## src/rtl/move_step_player.sv

```systemverilog
// Buffers a solver move stream and steps through it one move per debounced button press.
// Drives 7-seg digits with the current move, BCD step number and player status.
module move_step_player #(
   parameter int MAX_MOVES       = 32,
   parameter int DEBOUNCE_CYCLES = 4,
   parameter int DIGITS          = 4
) (
   input  logic                  clk,
   input  logic                  rst,
   input  logic                  start,
   input  logic                  btn,
   input  logic                  mv_valid,
   input  logic [1:0]            mv_data,
   input  logic                  mv_last,
   output logic                  mv_ready,
   output logic [6:0]            step,
   output logic                  done,
   output logic                  ovf,
   output logic [7*DIGITS-1:0]   seg
);

   localparam int DBW = $clog2(DEBOUNCE_CYCLES + 1);
   localparam int IW  = (MAX_MOVES > 1) ? $clog2(MAX_MOVES) : 1;

   localparam logic [6:0] SEG_BLANK = 7'b1111111;
   localparam logic [6:0] SEG_DASH  = 7'b0111111;
   localparam logic [6:0] SEG_E     = 7'b0000110;
   localparam logic [6:0] SEG_F     = 7'b0001110;

   typedef enum logic [1:0] {S_LOAD, S_WAIT, S_DONE} state_t;

   function automatic logic [6:0] move_code(input logic [1:0] m);
      case (m)
         2'd0:    move_code = 7'b1000001;
         2'd1:    move_code = 7'b0100001;
         2'd2:    move_code = 7'b1000111;
         default: move_code = 7'b0101111;
      endcase
   endfunction

   function automatic logic [6:0] bcd_code(input logic [3:0] d);
      case (d)
         4'd0:    bcd_code = 7'b1000000;
         4'd1:    bcd_code = 7'b1111001;
         4'd2:    bcd_code = 7'b0100100;
         4'd3:    bcd_code = 7'b0110000;
         4'd4:    bcd_code = 7'b0011001;
         4'd5:    bcd_code = 7'b0010010;
         4'd6:    bcd_code = 7'b0000010;
         4'd7:    bcd_code = 7'b1111000;
         4'd8:    bcd_code = 7'b0000000;
         4'd9:    bcd_code = 7'b0010000;
         default: bcd_code = SEG_BLANK;
      endcase
   endfunction

   // ---------------- button synchroniser and debounce ----------------
   logic           sync1_q, sync2_q;
   logic           acc_q, acc_d;
   logic           press_q, press_d;
   logic [DBW-1:0] db_cnt_q, db_cnt_d;

   always_comb begin
      acc_d    = acc_q;
      press_d  = 1'b0;
      db_cnt_d = '0;
      if (sync2_q != acc_q) begin
         if (db_cnt_q == DBW'(DEBOUNCE_CYCLES - 1)) begin
            acc_d   = ~acc_q;
            press_d = ~acc_q;
         end else begin
            db_cnt_d = db_cnt_q + 1'b1;
         end
      end
   end

   always_ff @(posedge clk or posedge rst) begin
      if (rst) begin
         sync1_q  <= 1'b0;
         sync2_q  <= 1'b0;
         acc_q    <= 1'b0;
         press_q  <= 1'b0;
         db_cnt_q <= '0;
      end else begin
         sync1_q  <= btn;
         sync2_q  <= sync1_q;
         acc_q    <= acc_d;
         press_q  <= press_d;
         db_cnt_q <= db_cnt_d;
      end
   end

   // ---------------- player FSM ----------------
   state_t     state_q;
   logic [6:0] count_q, step_q;
   logic [3:0] ones_q, tens_q;
   logic       done_q, ovf_q, rdy_q;
   logic [1:0] buf_q [MAX_MOVES];
   logic       beat_acc;

   // start drops a same-cycle beat, so ready is masked combinationally by it
   assign beat_acc = (state_q == S_LOAD) && mv_valid && rdy_q && !start;

   always_ff @(posedge clk) begin
      if (beat_acc) buf_q[count_q[IW-1:0]] <= mv_data;
   end

   always_ff @(posedge clk or posedge rst) begin
      if (rst) begin
         state_q <= S_LOAD;
         count_q <= '0;
         step_q  <= '0;
         ones_q  <= '0;
         tens_q  <= '0;
         done_q  <= 1'b0;
         ovf_q   <= 1'b0;
         rdy_q   <= 1'b0;
      end else if (start) begin
         state_q <= S_LOAD;
         count_q <= '0;
         step_q  <= '0;
         ones_q  <= '0;
         tens_q  <= '0;
         done_q  <= 1'b0;
         ovf_q   <= 1'b0;
         rdy_q   <= 1'b1;
      end else begin
         case (state_q)
            S_LOAD: begin
               rdy_q <= (count_q < 7'(MAX_MOVES));
               if (beat_acc) begin
                  count_q <= count_q + 7'd1;
                  if (mv_last) begin
                     state_q <= S_WAIT;
                     rdy_q   <= 1'b0;
                  end else if (count_q == 7'(MAX_MOVES - 1)) begin
                     state_q <= S_WAIT;
                     ovf_q   <= 1'b1;
                     rdy_q   <= 1'b0;
                  end
               end
            end
            S_WAIT: begin
               rdy_q <= 1'b0;
               if (press_q) begin
                  step_q <= step_q + 7'd1;
                  if (ones_q == 4'd9) begin
                     ones_q <= 4'd0;
                     tens_q <= tens_q + 4'd1;
                  end else begin
                     ones_q <= ones_q + 4'd1;
                  end
                  if (step_q + 7'd1 == count_q) begin
                     state_q <= S_DONE;
                     done_q  <= 1'b1;
                  end
               end
            end
            S_DONE: begin
               rdy_q <= 1'b0;
               if (press_q) begin
                  state_q <= S_WAIT;
                  step_q  <= '0;
                  ones_q  <= '0;
                  tens_q  <= '0;
                  done_q  <= 1'b0;
               end
            end
            default: state_q <= S_LOAD;
         endcase
      end
   end

   // ---------------- display ----------------
   logic [7*DIGITS-1:0] seg_q, seg_d;
   logic [6:0]          rd_idx;

   assign rd_idx = step_q - 7'd1;

   always_comb begin
      seg_d = {DIGITS{SEG_BLANK}};
      if (step_q != 7'd0) seg_d[6:0] = move_code(buf_q[rd_idx[IW-1:0]]);
      seg_d[13:7]  = bcd_code(ones_q);
      seg_d[20:14] = bcd_code(tens_q);
      if (ovf_q) begin
         seg_d[27:21] = SEG_F;
      end else begin
         case (state_q)
            S_LOAD:  seg_d[27:21] = SEG_DASH;
            S_DONE:  seg_d[27:21] = SEG_E;
            default: seg_d[27:21] = SEG_BLANK;
         endcase
      end
   end

   always_ff @(posedge clk or posedge rst) begin
      if (rst) seg_q <= {DIGITS{SEG_BLANK}};
      else     seg_q <= seg_d;
   end

   assign mv_ready = rdy_q && !start;
   assign step     = step_q;
   assign done     = done_q;
   assign ovf      = ovf_q;
   assign seg      = seg_q;

endmodule

```

## config.mk

```make
export PLATFORM = asap7
export DESIGN_NAME = move_step_player
export DESIGN_NICKNAME = d
export VERILOG_FILES = /design/src/rtl/move_step_player.sv
export SDC_FILE = /design/constraint.sdc
export NUM_CORES = 1
export LEC_CHECK = 0
export BUFFER_PORTS_ARGS = -buffer_cell BUFx2_ASAP7_75t_R
export CAP_MARGIN = 20
export CORE_MARGIN = 2.5
export CORE_UTILIZATION = 60
export CORNER = BC
export CTS_CLUSTER_DIAMETER = 5
export DETAILED_ROUTE_END_ITERATION = 10
export PLACE_DENSITY = 0.81
export SYNTH_ARGS = -nofsm -noshare
export SYNTH_HDL_FRONTEND = slang
export SYNTH_SLANG_ARGS = --single-unit
```

## constraint.sdc

```tcl
# times in ps, capacitances in fF
create_clock -name clk -period 340 [get_ports clk]
set_input_delay 17 -clock clk [delete_from_list [all_inputs] [get_ports clk]]
set_output_delay 17 -clock clk [all_outputs]
set_load 10 [all_outputs]
```

# Word-level counts from Yosys, hierarchy flattened
# Memory sizes are Yosys's and may differ from the RTL's. A register that Yosys moved wholly into a read port is not among the register bits.
# Index checks and enable logic that the tools add are counted.
dict set report classes {
  n_eq_ne 16
  n_addsub 6
  bitwise_logic 1
  order_cmp 1
  n_reduce_logical 21
  muxes 49
}
# op count
set op_table {}
lappend op_table {{$mux W7} 8}
lappend op_table {{$mux W4} 7}
lappend op_table {{$pmux W7 S2} 2}
lappend op_table {{$pmux W7 S3} 1}
lappend op_table {{$mux W1} 17}
lappend op_table {{$pmux W4 S2} 2}
lappend op_table {{$ne A3 B3 Y1 const B} 5}
lappend op_table {{$add A7 B1 Y7 const B} 2}
lappend op_table {{$mux W2} 7}
lappend op_table {{$reduce_and A4 Y1} 3}
lappend op_table {{$add A4 B1 Y4 const B} 2}
lappend op_table {{$eq A7 B5 Y1 const B} 1}
lappend op_table {{$eq A7 B7 Y1} 1}
lappend op_table {{$lt A7 B6 Y1 const B} 1}
lappend op_table {{$reduce_bool A7 Y1} 1}
lappend op_table {{$mux W3} 2}
lappend op_table {{$pmux W2 S3} 1}
lappend op_table {{$reduce_bool A2 Y1} 3}
lappend op_table {{$reduce_bool A3 Y1} 2}
lappend op_table {{$reduce_and A5 Y1} 1}
lappend op_table {{$sub A5 B1 Y5 const B} 1}
lappend op_table {{$eq A2 B1 Y1 const B} 2}
lappend op_table {{$eq A2 B2 Y1 const B} 2}
lappend op_table {{$eq A4 B4 Y1 const B} 1}
lappend op_table {{other kinds (13)} 19}
dict set report totals {
  regBits 62
  in_bits 8
  word_cells 111
  romBits 224
  ram_bits 64
  output_inout_bits 38
  memories 3
}
# name depth width read_ports rd_ports_with_merged_regs wr line
set memory_table {}
lappend memory_table {{(no name shown)} 16 7 1 1 0 42} ;# case (d)
lappend memory_table {{(no name shown)} 16 7 1 1 0 42}
lappend memory_table {buf_q 32 2 1 0 1 98} ;# logic [1:0] buf_q [MAX_MOVES];

# Longest topological paths before layout
# Gate-level depths: netlist of run 1.
dict set report logic_depth {
  word_depth 7
  ltp_mapped 10
  mapped_depth_nobuf 7
}

# Worst setup path before layout of run 1
# Ideal clock, no wire load.
dict set report synth_path {
  path_type {register -> register}
  startpoint {register rdy_q}
  endpoint {register state_q[0]}
  slack_ps 101.9
  path_stages_with_launch 9
  t_required_ps 325.0
  n_path_buf 1
  arrival_time_ps 223.2
  period_less_slack_ps 238.1
  setup_time_ps 15.0
  path_cell_list {DFFASRHQNx1 NOR2x1 AND4x1 NAND2x1 OR5x1 BUFx3 OA21x2 OR3x1 NAND2x1}
}
dict set report synth_between {
  elab_chain_len 4
}
# element line
set synth_rtl {}
lappend synth_rtl {{start: declaration} 97} ;# logic done_q, ovf_q, rdy_q;
lappend synth_rtl {{start signal: assignment} 130} ;# rdy_q <= (count_q < 7'(MAX_MOVES));
lappend synth_rtl {{$logic_and A1 B1 Y1 (2 in a row)} 102} ;# assign beat_acc = (state_q == S_LOAD) && mv_valid && rdy_q && !start;
lappend synth_rtl {{$ne A3 B3 Y1 (no line)} -}
lappend synth_rtl {{$reduce_and A5 Y1 (no line)} -}
lappend synth_rtl {{end signal: assignment} 110} ;# state_q <= S_LOAD;
lappend synth_rtl {{end signal: assignment} 119} ;# state_q <= S_LOAD;
lappend synth_rtl {{end signal: assignment} 134} ;# state_q <= S_WAIT;
lappend synth_rtl {{end: declaration} 94} ;# state_t state_q;
# Every way passes these cells.
# A chain may end at the register's enable or synchronous reset.

# Worst setup path in the final report of run 1
dict set report layout_path {
  startpoint {register step_q[1] (netlist: step[1])}
  endpoint {register seg_q[5] (netlist: seg[5])}
}
dict set report layout_between {
  elab_chain_len 5
  elab_cells_between_ends 8
  classes_between {add/sub (1); eq/ne (2); mux (2); reduce/logical (2); memory (1)}
}
# element line
set layout_rtl {}
lappend layout_rtl {{start: declaration} 95} ;# logic [6:0] count_q, step_q;
lappend layout_rtl {{start signal: assignment} 146} ;# step_q <= step_q + 7'd1;
lappend layout_rtl {{$sub A5 B1 Y5} 178} ;# assign rd_idx = step_q - 7'd1;
lappend layout_rtl {{$mem_v2 Z32 W2} -}
lappend layout_rtl {{$eq A2 B2 Y1 (tied with other cells)} 33} ;# case (m)
lappend layout_rtl {{$pmux W7 S3} 33}
lappend layout_rtl {{$mux W7 *} 182} ;# if (step_q != 7'd0) seg_d[6:0] = move_code(buf_q[rd_idx[IW-1:0]]);
lappend layout_rtl {{net seg_d[5]} 175} ;# logic [7*DIGITS-1:0] seg_q, seg_d;
lappend layout_rtl {{end signal: assignment} 197} ;# if (rst) seg_q <= {DIGITS{SEG_BLANK}};
lappend layout_rtl {{end signal: assignment} 198} ;# else seg_q <= seg_d;
lappend layout_rtl {{end: declaration} 175}
# Mark *: on every way through the listed nets, which the timed path passes. The rest lies on a longest branch.

==> results.json, run 1 <==
{
  "status": "completed",
  "n_fill_cell": 738,
  "syn_avg_cell_area_um2": 0.134,
  "synth_cell_types": 37,
  "die_outline_area_um2": 298,
  "die_h_um": 17.3,
  "global_route_wire_length_before_repair_um": 2790,
  "finalSetupTns_ps": 0,
  "drc_violations_left": 0,
  "rsz0062_at_grt": "false",
  "drtPass1Iterations": 4,
  "cellLeakagePower_nw": 60.2,
  "cts_tree": "done",
  "power.ir.vdd_worst_mv": 4.73,
  "seq_power_share_pct": 38.5,
  "top_count_cell_post_synth": "AO21x1",
  "timing.critical_path.to_type": "flop",
  "fin_worst_skew_ps": 4.51,
  "hold_removal_path_class": "input pin to flop",
  "clock_latency_ps": 63,
  "cts_max_level": 4,
  "timing_hold_violations_final": 0,
  "grt_max_degree": 57,
  "combinational_share_of_power_pct": 19.2,
  "setup_viol": 0,
  "yosysTopAreaCellShare_pct": 23.5,
  "rows": 44,
  "io_pins": 46,
  "netlist_area_um2": 90.4,
  "power.share.switching_pct": 29.5,
  "arrival_ps": 346,
  "rrSetupSlack_ps": 50,
  "drv.max_cap_violation_count": 0,
  "gr-usage-all-layers_pct": 7.09,
  "dominantRegCellSynth": "DFFHQNx1",
  "netlist.top_cell.by_area": "DFFASRHQNx1",
  "post_drt_via_cell_ratio": 7.37,
  "placed_cells": 816,
  "p_clk_share_pct": 42.2,
  "ctsLongestPathBuffers": 2,
  "tritoncts_num_sinks": 120,
  "area_growth_pct": 12.0,
  "layout_min_cycle_time_ps": 290,
  "cp_data_required_time_ps": 396,
  "number_of_global_route_vias_before_repair": 5594,
  "period_share_pct": 85.3,
  "cp_slowest_stage_delay_ps": 73,
  "yosys-top-cells-area": "DFFASRHQNx1, DFFHQNx1, AO21x1",
  "layout.nets": 767,
  "postSynthRegisterBits": 120,
  "dr_total_vias": 6332,
  "final_max_slew_viol_count": 0,
  "synthesis.instances": 672,
  "port_buffers": 42,
  "ant_nets": 0,
  "clkSlewWorstSetupHoldPaths_ps": 11,
  "timing.max_slew.rel_slack_pct": 32.4,
  "hpwl_after_detailed_placement_um": 1270,
  "initial_core_util_pct": 62.3,
  "timing.critical_path.cells": "INVx2 > NAND2x1 > OAI22x1 > OR3x1 > OA211x2 > OR4x1 > OR2x2",
  "routabilityCongestion": 0.586,
  "critPathSlowestCell": "DFFASRHQNx1",
  "insertedDiodeCount": 0,
  "power_per_cell_area_mw_per_mm2": 14400,
  "cp_num_buf_inv": 1,
  "crit_type": "flop to flop",
  "path_delay_family": "simple AND/OR/NAND/NOR gates",
  "synth-async-reset-ratio_pct": 46.7,
  "achievable_clock_frequency_ghz": 3.45,
  "post_route_cells_drive_above_1_share_pct": 27.5,
  "drt_iter0_drc": 220,
  "cts_root_buffer": "BUFx4",
  "timing.critical_path.from_type": "flop",
  "worst_pin_slew_ps": 216,
  "drt-total-wl_um": 1760,
  "numCtsBuffers": 17,
  "synth_seq_area_share_pct": 44.2,
  "critPathMaxFanout": 15,
  "grt-ovfl-total": 0,
  "coreArea_um2": 145,
  "synth.top_cells.by_count": "AO21x1, NOR2x1, DFFHQNx1",
  "die-width_um": 17.3,
  "yosysWarningCount": 2,
  "power.net_switching_w": 0.000428,
  "internal_power_w": 0.00102,
  "detail_route.wl_per_cell_um": 2.05,
  "finalNonFillerCells": 859
}
[per-layer routing]
metal | up-vias | routed length (µm) | GRT usage (%)
M7 | - | 0 | 0
M6 | 2 | 0 | 0
M5 | 4 | 39 | 1.66
M4 | 55 | 184 | 2.54
M3 | 389 | 864 | 13.8
M2 | 3503 | 674 | 16.4
M1 | 2379 | - | -
[per-stage QoR]
step / utilization [%] / setup WS (ps) / cell area (µm²) / total power [W] / hold WS [ps]
after CTS: 69.7 / 56.7 / 101 / 0.00145 / 6.01
after floorplan: - / 102 / 92.9 / 0.000813 / 7.03
final: 69.8 / 50.0 / 101 / 0.00145 / 4.67
after detailed placement: 65.6 / 60.4 / 95.1 / 0.000847 / 18.2
after global routing: 69.8 / 44.9 / 101 / 0.00148 / 4.22
after global placement: 65.6 / 66.5 / 95.1 / 0.000844 / 18.2
[worst paths after layout]
| kind | from | endpoint | cells after the start |
|---|---|---|---|
| max | step[1] | seg[5] | 7 |
| min | mv_data[0] | buf_q[16][0] | 2 |
| max reg2reg | step[1] | seg[5] | 7 |
| min reg2reg | sync1_q | sync2_q | 1 |
| max in group asynchronous | rst | seg[27] | 3 |
| min in group asynchronous | rst | ones_q[1] | 3 |
[cell type report]
cell class,instances,area (µm²),share of cell area (%)
multi-input combinational,437,43.7,43.2
tie,59,2.58,2.55
tap,88,2.57,2.54
timing repair buffer,58,4.29,4.24
inverter,66,2.96,2.93
sequential,120,39.9,39.4
clock inverter,7,0.481,0.476
clock buffer,24,4.69,4.64
[flip-flops by register name, indices dropped and copies added, names as in the netlist]
| register | cells |
|---|---|
| buf_q | 64 |
| db_cnt_q | 3 |
| ones_q | 4 |
| seg | 22 |
| state_q | 2 |
| acc_q | 1 |
| sync2_q | 1 |
| ovf | 1 |
| tens_q | 4 |
| done | 1 |
| press_q | 1 |
| count_q | 7 |
| sync1_q | 1 |
| rdy_q | 1 |
| step | 7 |
[timing repair]
action	in CTS	in global routing
setup buffers	0	0
gates resized for setup	0	0
hold endpoints to repair	11	3
hold buffers	11	1
[layout by cell type, fill, tap and decap left out, types with 16 or more instances in the layout]
master       synthesis  final
DFFHQNx1            64     64
OR3x1               22     22
INVx1               63     63
BUFx2               42     55
NOR2x1              65     65
AND2x2              36     36
OA21x2              42     42
DFFASRHQNx1         56     56
TIEHIx1              1     59
NAND2x1             46     46
AO21x1              82     82
BUFx10               0     16
AND3x1              25     25
[power groups by stage]
stage               logic, W  registers [W]  clock network [W]
finish              0.000279       0.000560           0.000614
global route        0.000291       0.000561           0.000633
CTS                 0.000278       0.000559           0.000615
detailed placement  0.000274       0.000572                  0
global placement    0.000272       0.000571                  0
floorplan           0.000258       0.000556                  0
[worst register-to-register path, stage delays in order (launching register included)]
cell and delay [ps]:
DFFASRHQNx1 73, INVx2 37, NAND2x1 56, OAI22x1 16
OR3x1 22, OA211x2 27, OR4x1 33, OR2x2 20
[cell families after synthesis]
family / count (synthesis) / share of synthesized area [%]
and+or+nand+nor: 232 / 23.1
other: 1 / 0.0484
AOI/OAI and AO/OA: 187 / 22.0
xor gates and xnor gates: 18 / 3.23
buffers and inverters: 114 / 7.42
DFF: 120 / 44.2
No activity file was read; power rests on OpenSTA's default activity.
==> inputs of run 2 (changes only) <==
- BUFFER_PORTS_ARGS: -buffer_cell BUFx2_ASAP7_75t_R -> default
- DONT_BUFFER_PORTS: default -> 1
- PLACE_DENSITY: 0.81 -> 0.78
==> results.json, run 2 (synthesis gave the netlist of run 1 again) <==
{
  "status": "finished, violations left",
  "failed_checks": "hold timing",
  "achievable_clock_frequency_ghz": 3.68,
  "fin_worst_skew_ps": 3.61,
  "m3WireLength_um": 860,
  "drtPass1Iterations": 4,
  "io_pins": 46,
  "finalNonFillerCells": 827,
  "ff2ff_path_depth": 7,
  "period_share_pct": 79.9,
  "timing.critical_path.from_type": "flop",
  "gr-usage-all-layers_pct": 7.27,
  "detail_route.wl_per_cell_um": 2.13,
  "final.hold.worst_slack_ps": -2.23,
  "hpwl_after_detailed_placement_um": 1250,
  "power_per_cell_area_mw_per_mm2": 14100,
  "setup_viol": 0,
  "pre_cts_slack_ps": 72.2,
  "post_route_cells_drive_above_1_share_pct": 24.2,
  "cts_max_level": 4,
  "crit_reg_reg_endpoint": "seg[3]",
  "dr_total_vias": 6089,
  "cts.hold.buffers_added": 18,
  "post_cts.repair.setup_buffers": 0,
  "grt-ovfl-total": 0,
  "clock_latency_ps": 61,
  "hold_removal_path_class": "input pin to asynchronous set/reset pin",
  "tritoncts_num_sinks": 120,
  "n_fill_cell": 733,
  "power.ir.vdd_worst_mv": 3.87,
  "placed_cells": 778,
  "die_h_um": 17.3,
  "timing.max_slew.rel_slack_pct": 25.0,
  "drt_iter0_drc": 160,
  "rrSetupSlack_ps": 68,
  "finalSetupTns_ps": 0,
  "critPathMaxFanout": 11,
  "numCtsBuffers": 17,
  "arrival_ps": 329,
  "routabilityCongestion": 0.568,
  "largest_register_ff_count": 64,
  "rows": 44,
  "routed_m4_length_um": 206,
  "worst_setup_path_startpoint": "step[0]",
  "die_outline_area_um2": 298,
  "most-common-layout-cells": "AO21x1, NOR2x1, INVx1, DFFHQNx1, TIEHIx1",
  "final_max_slew_viol_count": 0,
  "worst_pin_slew_ps": 240,
  "global_route_wire_length_before_repair_um": 2850,
  "crit_type": "flop to flop",
  "fin_util_pct": 67.9,
  "cellLeakagePower_nw": 57.4,
  "coreArea_um2": 145,
  "layout_commonest_cell": "AO21x1",
  "number_of_global_route_vias_before_repair": 5602,
  "insertedDiodeCount": 0,
  "layout_min_cycle_time_ps": 272,
  "cp_data_required_time_ps": 397,
  "post_drt_via_cell_ratio": 7.36,
  "cts_root_buffer": "BUFx4",
  "port_buffers": 0,
  "initial_core_util_pct": 62.3,
  "grt_max_degree": 57,
  "timing.critical_path.to_type": "flop",
  "drt-total-wl_um": 1760,
  "cts_tree": "done",
  "drv.max_cap_violation_count": 0,
  "rsz0062_at_grt": "false",
  "ctsLongestPathBuffers": 2,
  "timing_hold_violations_final": 1,
  "die-width_um": 17.3,
  "worstReg2RegStart": "step[0]",
  "drc_violations_left": 0,
  "clkSlewWorstSetupHoldPaths_ps": 10,
  "drt-m2-wl_um": 662,
  "ant_nets": 0,
  "area_growth_pct": 8.97,
  "layout.nets": 735,
  "postCtsResizedCells": 0,
  "setup_ws_ps": 68.4
}
==> run 2: cell type report <==
class / instances / area (µm²) / share of cell area (%)
clock buffers: 27 / 4.51 / 4.58
clock inverters: 4 / 0.233 / 0.237
inverters: 66 / 2.96 / 3.01
multi-input cells: 437 / 43.7 / 44.4
flip-flops and latches: 120 / 39.9 / 40.5
well taps: 88 / 2.57 / 2.61
tie cells: 59 / 2.58 / 2.62
repair buffers: 26 / 2.01 / 2.04
==> run 2: worst max-delay path: stages, from the launching register on <==
cell and delay [ps]:
DFFASRHQNx1 72, AND3x1 52, AND2x4 24, XNOR2x1 17, AND2x2 22, OA211x2 26
OR4x1 33, OA21x2 20
==> run 2: where the power goes <==
group / internal, W / total (W) / switching (W)
Combinational: 0.000110 / 0.000266 / 0.000156
Sequential: 0.000517 / 0.000560 / 0.0000433
Clock: 0.000355 / 0.000564 / 0.000209
==> run 2: worst max path at each step <==
stage            endpoint  slack, ps  depth (start not counted)
2_1_floorplan  state_q[0]        102                          8
3_3_place_gp       seg[3]         76                          7
3_5_place_dp       seg[3]         72                          7
4_1_cts            seg[3]         69                          7
5_1_grt            seg[6]         61                          7
6_report           seg[3]         68                          7
==> run 2: routing by layer <==
layer  part of all wire [%]  global-route usage, %
M2                       38                   16.5
M4                       12                   2.87
M3                       49                   14.4
M7                        0                      0
M6                        0                      0
M5                      1.6                   1.63
==> run 2: stage by stage <==
step / area, µm² / hold WS [ps] / total power [W]
6_report: 98.5 / -2.23 / 0.00139
5_1_grt: 98.5 / 0.830 / 0.00143
3_5_place_dp: 92.4 / 7.16 / 0.000825
4_1_cts: 98.5 / 0.404 / 0.00139
2_1_floorplan: 92.9 / 7.03 / 0.000813
3_3_place_gp: 92.4 / 7.13 / 0.000823
==> inputs of run 3 (changes only) <==
- clock period: 340 -> 252 ps (I/O delays scaled with it)
==> results.json, run 3 (synthesis gave the netlist of run 1 again) <==
{
  "clkSlewWorstSetupHoldPaths_ps": 11,
  "die_h_um": 17.3,
  "fin_util_pct": 70.9,
  "routed_m4_length_um": 173,
  "dr_total_vias": 6301,
  "timing.critical_path.mode_cell": "NAND2x1",
  "drt_iter0_drc": 198,
  "final_max_slew_viol_count": 0,
  "rows": 44,
  "clock_latency_ps": 62,
  "critPathMaxFanout": 21,
  "io_pins": 46,
  "period_share_pct": 96.9,
  "layout_min_cycle_time_ps": 244,
  "setup_viol": 0,
  "timing.critical_path.from_type": "flop",
  "die_outline_area_um2": 298,
  "critPathSlowestCell": "DFFASRHQNx1",
  "rsz0062_at_grt": "false",
  "cellLeakagePower_nw": 63.2,
  "drc_violations_left": 0,
  "highest-signal-layer": "M5",
  "status": "completed",
  "achievable_clock_frequency_ghz": 4.10,
  "cts_max_level": 4,
  "detail_route.wl_per_cell_um": 2.12,
  "most-common-layout-cells": "AO21x1, NOR2x1, DFFHQNx1",
  "arrival_ps": 291,
  "timing.max_slew.rel_slack_pct": 59.3,
  "placed_cells": 802,
  "timing_hold_violations_final": 0,
  "cp_data_required_time_ps": 299,
  "drt-m2-wl_um": 720,
  "hold_removal_path_class": "input pin to flop",
  "die-width_um": 17.3,
  "drtPass1Iterations": 4,
  "numCtsBuffers": 17,
  "layout_commonest_cell": "AO21x1",
  "power.ir.vdd_worst_mv": 6.12,
  "m3WireLength_um": 895,
  "post_drt_via_cell_ratio": 7.32,
  "largest_register_ff_count": 64,
  "cp_slowest_stage_delay_ps": 57,
  "ant_nets": 0,
  "fin_worst_skew_ps": 3.95,
  "area_growth_pct": 13.7,
  "port_buffers": 0,
  "grt_max_degree": 33,
  "crit_type": "flop to flop",
  "routabilityCongestion": 0.609,
  "number_of_global_route_vias_before_repair": 5609,
  "initial_core_util_pct": 62.3,
  "gr-usage-all-layers_pct": 7.43,
  "insertedDiodeCount": 0,
  "power_per_cell_area_mw_per_mm2": 20300,
  "layout.nets": 768,
  "coreArea_um2": 145,
  "hpwl_after_detailed_placement_um": 1310,
  "timing.critical_path.cells": "BUFx6f > NAND2x1 > XNOR2x2 > OR3x1 > OA211x2 > OR4x1 > NAND2x1",
  "postCtsResizedCells": 0,
  "drt-total-wl_um": 1830,
  "finalNonFillerCells": 861,
  "timing.critical_path.to_type": "flop",
  "post_route_cells_drive_above_1_share_pct": 27.8,
  "ctsLongestPathBuffers": 2,
  "cts_root_buffer": "BUFx4",
  "grt-ovfl-total": 0,
  "drv.max_cap_violation_count": 0,
  "tritoncts_num_sinks": 120,
  "cts_tree": "done",
  "n_fill_cell": 723,
  "worst_pin_slew_ps": 130,
  "finalSetupTns_ps": 0,
  "global_route_wire_length_before_repair_um": 2890
}
==> run 3: stage by stage <==
| step | hold slack [ps] | total power [W] | area [µm²] | setup slack (ps) |
|---|---|---|---|---|
| finish | 5.62 | 0.00209 | 103 | 7.80 |
| CTS | 3.90 | 0.00209 | 103 | 13.0 |
| global route | 4.11 | 0.00214 | 103 | 2.21 |
| detailed placement | 2.74 | 0.00113 | 94.7 | 15.2 |
| floorplan | 2.63 | 0.00110 | 92.9 | 13.9 |
| global placement | 2.72 | 0.00113 | 94.7 | 18.3 |
==> run 3: repair_timing <==
action                                  4_1_cts  5_1_grt
endpoints found under the hold margin       129        0
hold buffers                                 27        0
setup buffers                                 0        0
endpoints found under the setup margin        0        0
==> run 3: worst max-delay path, delay by kind of cell, from the launching register on <==
| kind | cells | cell delay [ps] |
|---|---|---|
| and+or+nand+nor | 4 | 81 |
| AOI/OAI and AO/OA | 1 | 25 |
| buffers and inverters | 1 | 26 |
| xor gates and xnor gates | 1 | 34 |
| DFF | 1 | 57 |
==> run 3: final cells by class <==
class,instances,area [µm²],share of cell area (%)
well taps,88,2.57,2.50
multi-input cells,437,43.7,42.5
repair buffers,59,4.94,4.81
flip-flops and latches,120,39.9,38.8
clock inverters,6,0.496,0.482
clock buffers,26,5.61,5.46
tie cells,59,2.58,2.51
inverters,66,2.96,2.88
==> run 3: report_power, final <==
part	internal (W)	total (W)	switching (W)
sequential	0.000697	0.000743	0.0000462
combinational	0.000161	0.000391	0.000231
clock	0.000639	0.000956	0.000317
==> run 3: path summary, 6_finish.rpt <==
| kind | from | to | slack, ps | depth (start not counted) |
|---|---|---|---|---|
| max in group asynchronous | rst | step[0] | 181 | 5 |
| max reg2reg | step[1] | seg[6] | 8 | 7 |
| min in group asynchronous | rst | seg[11] | 7 | 4 |
| max | step[1] | seg[6] | 8 | 7 |
| min | mv_last | ovf | 6 | 6 |
| min reg2reg | sync1_q | sync2_q | 33 | 1 |
==> run 3: layer usage <==
metal | track usage (%) | up-vias
M1 | - | 2383
M2 | 17.7 | 3477
M3 | 14.3 | 387
M4 | 2.26 | 54
M5 | 1.90 | 0
M6 | 0 | 0
M7 | 0 | -
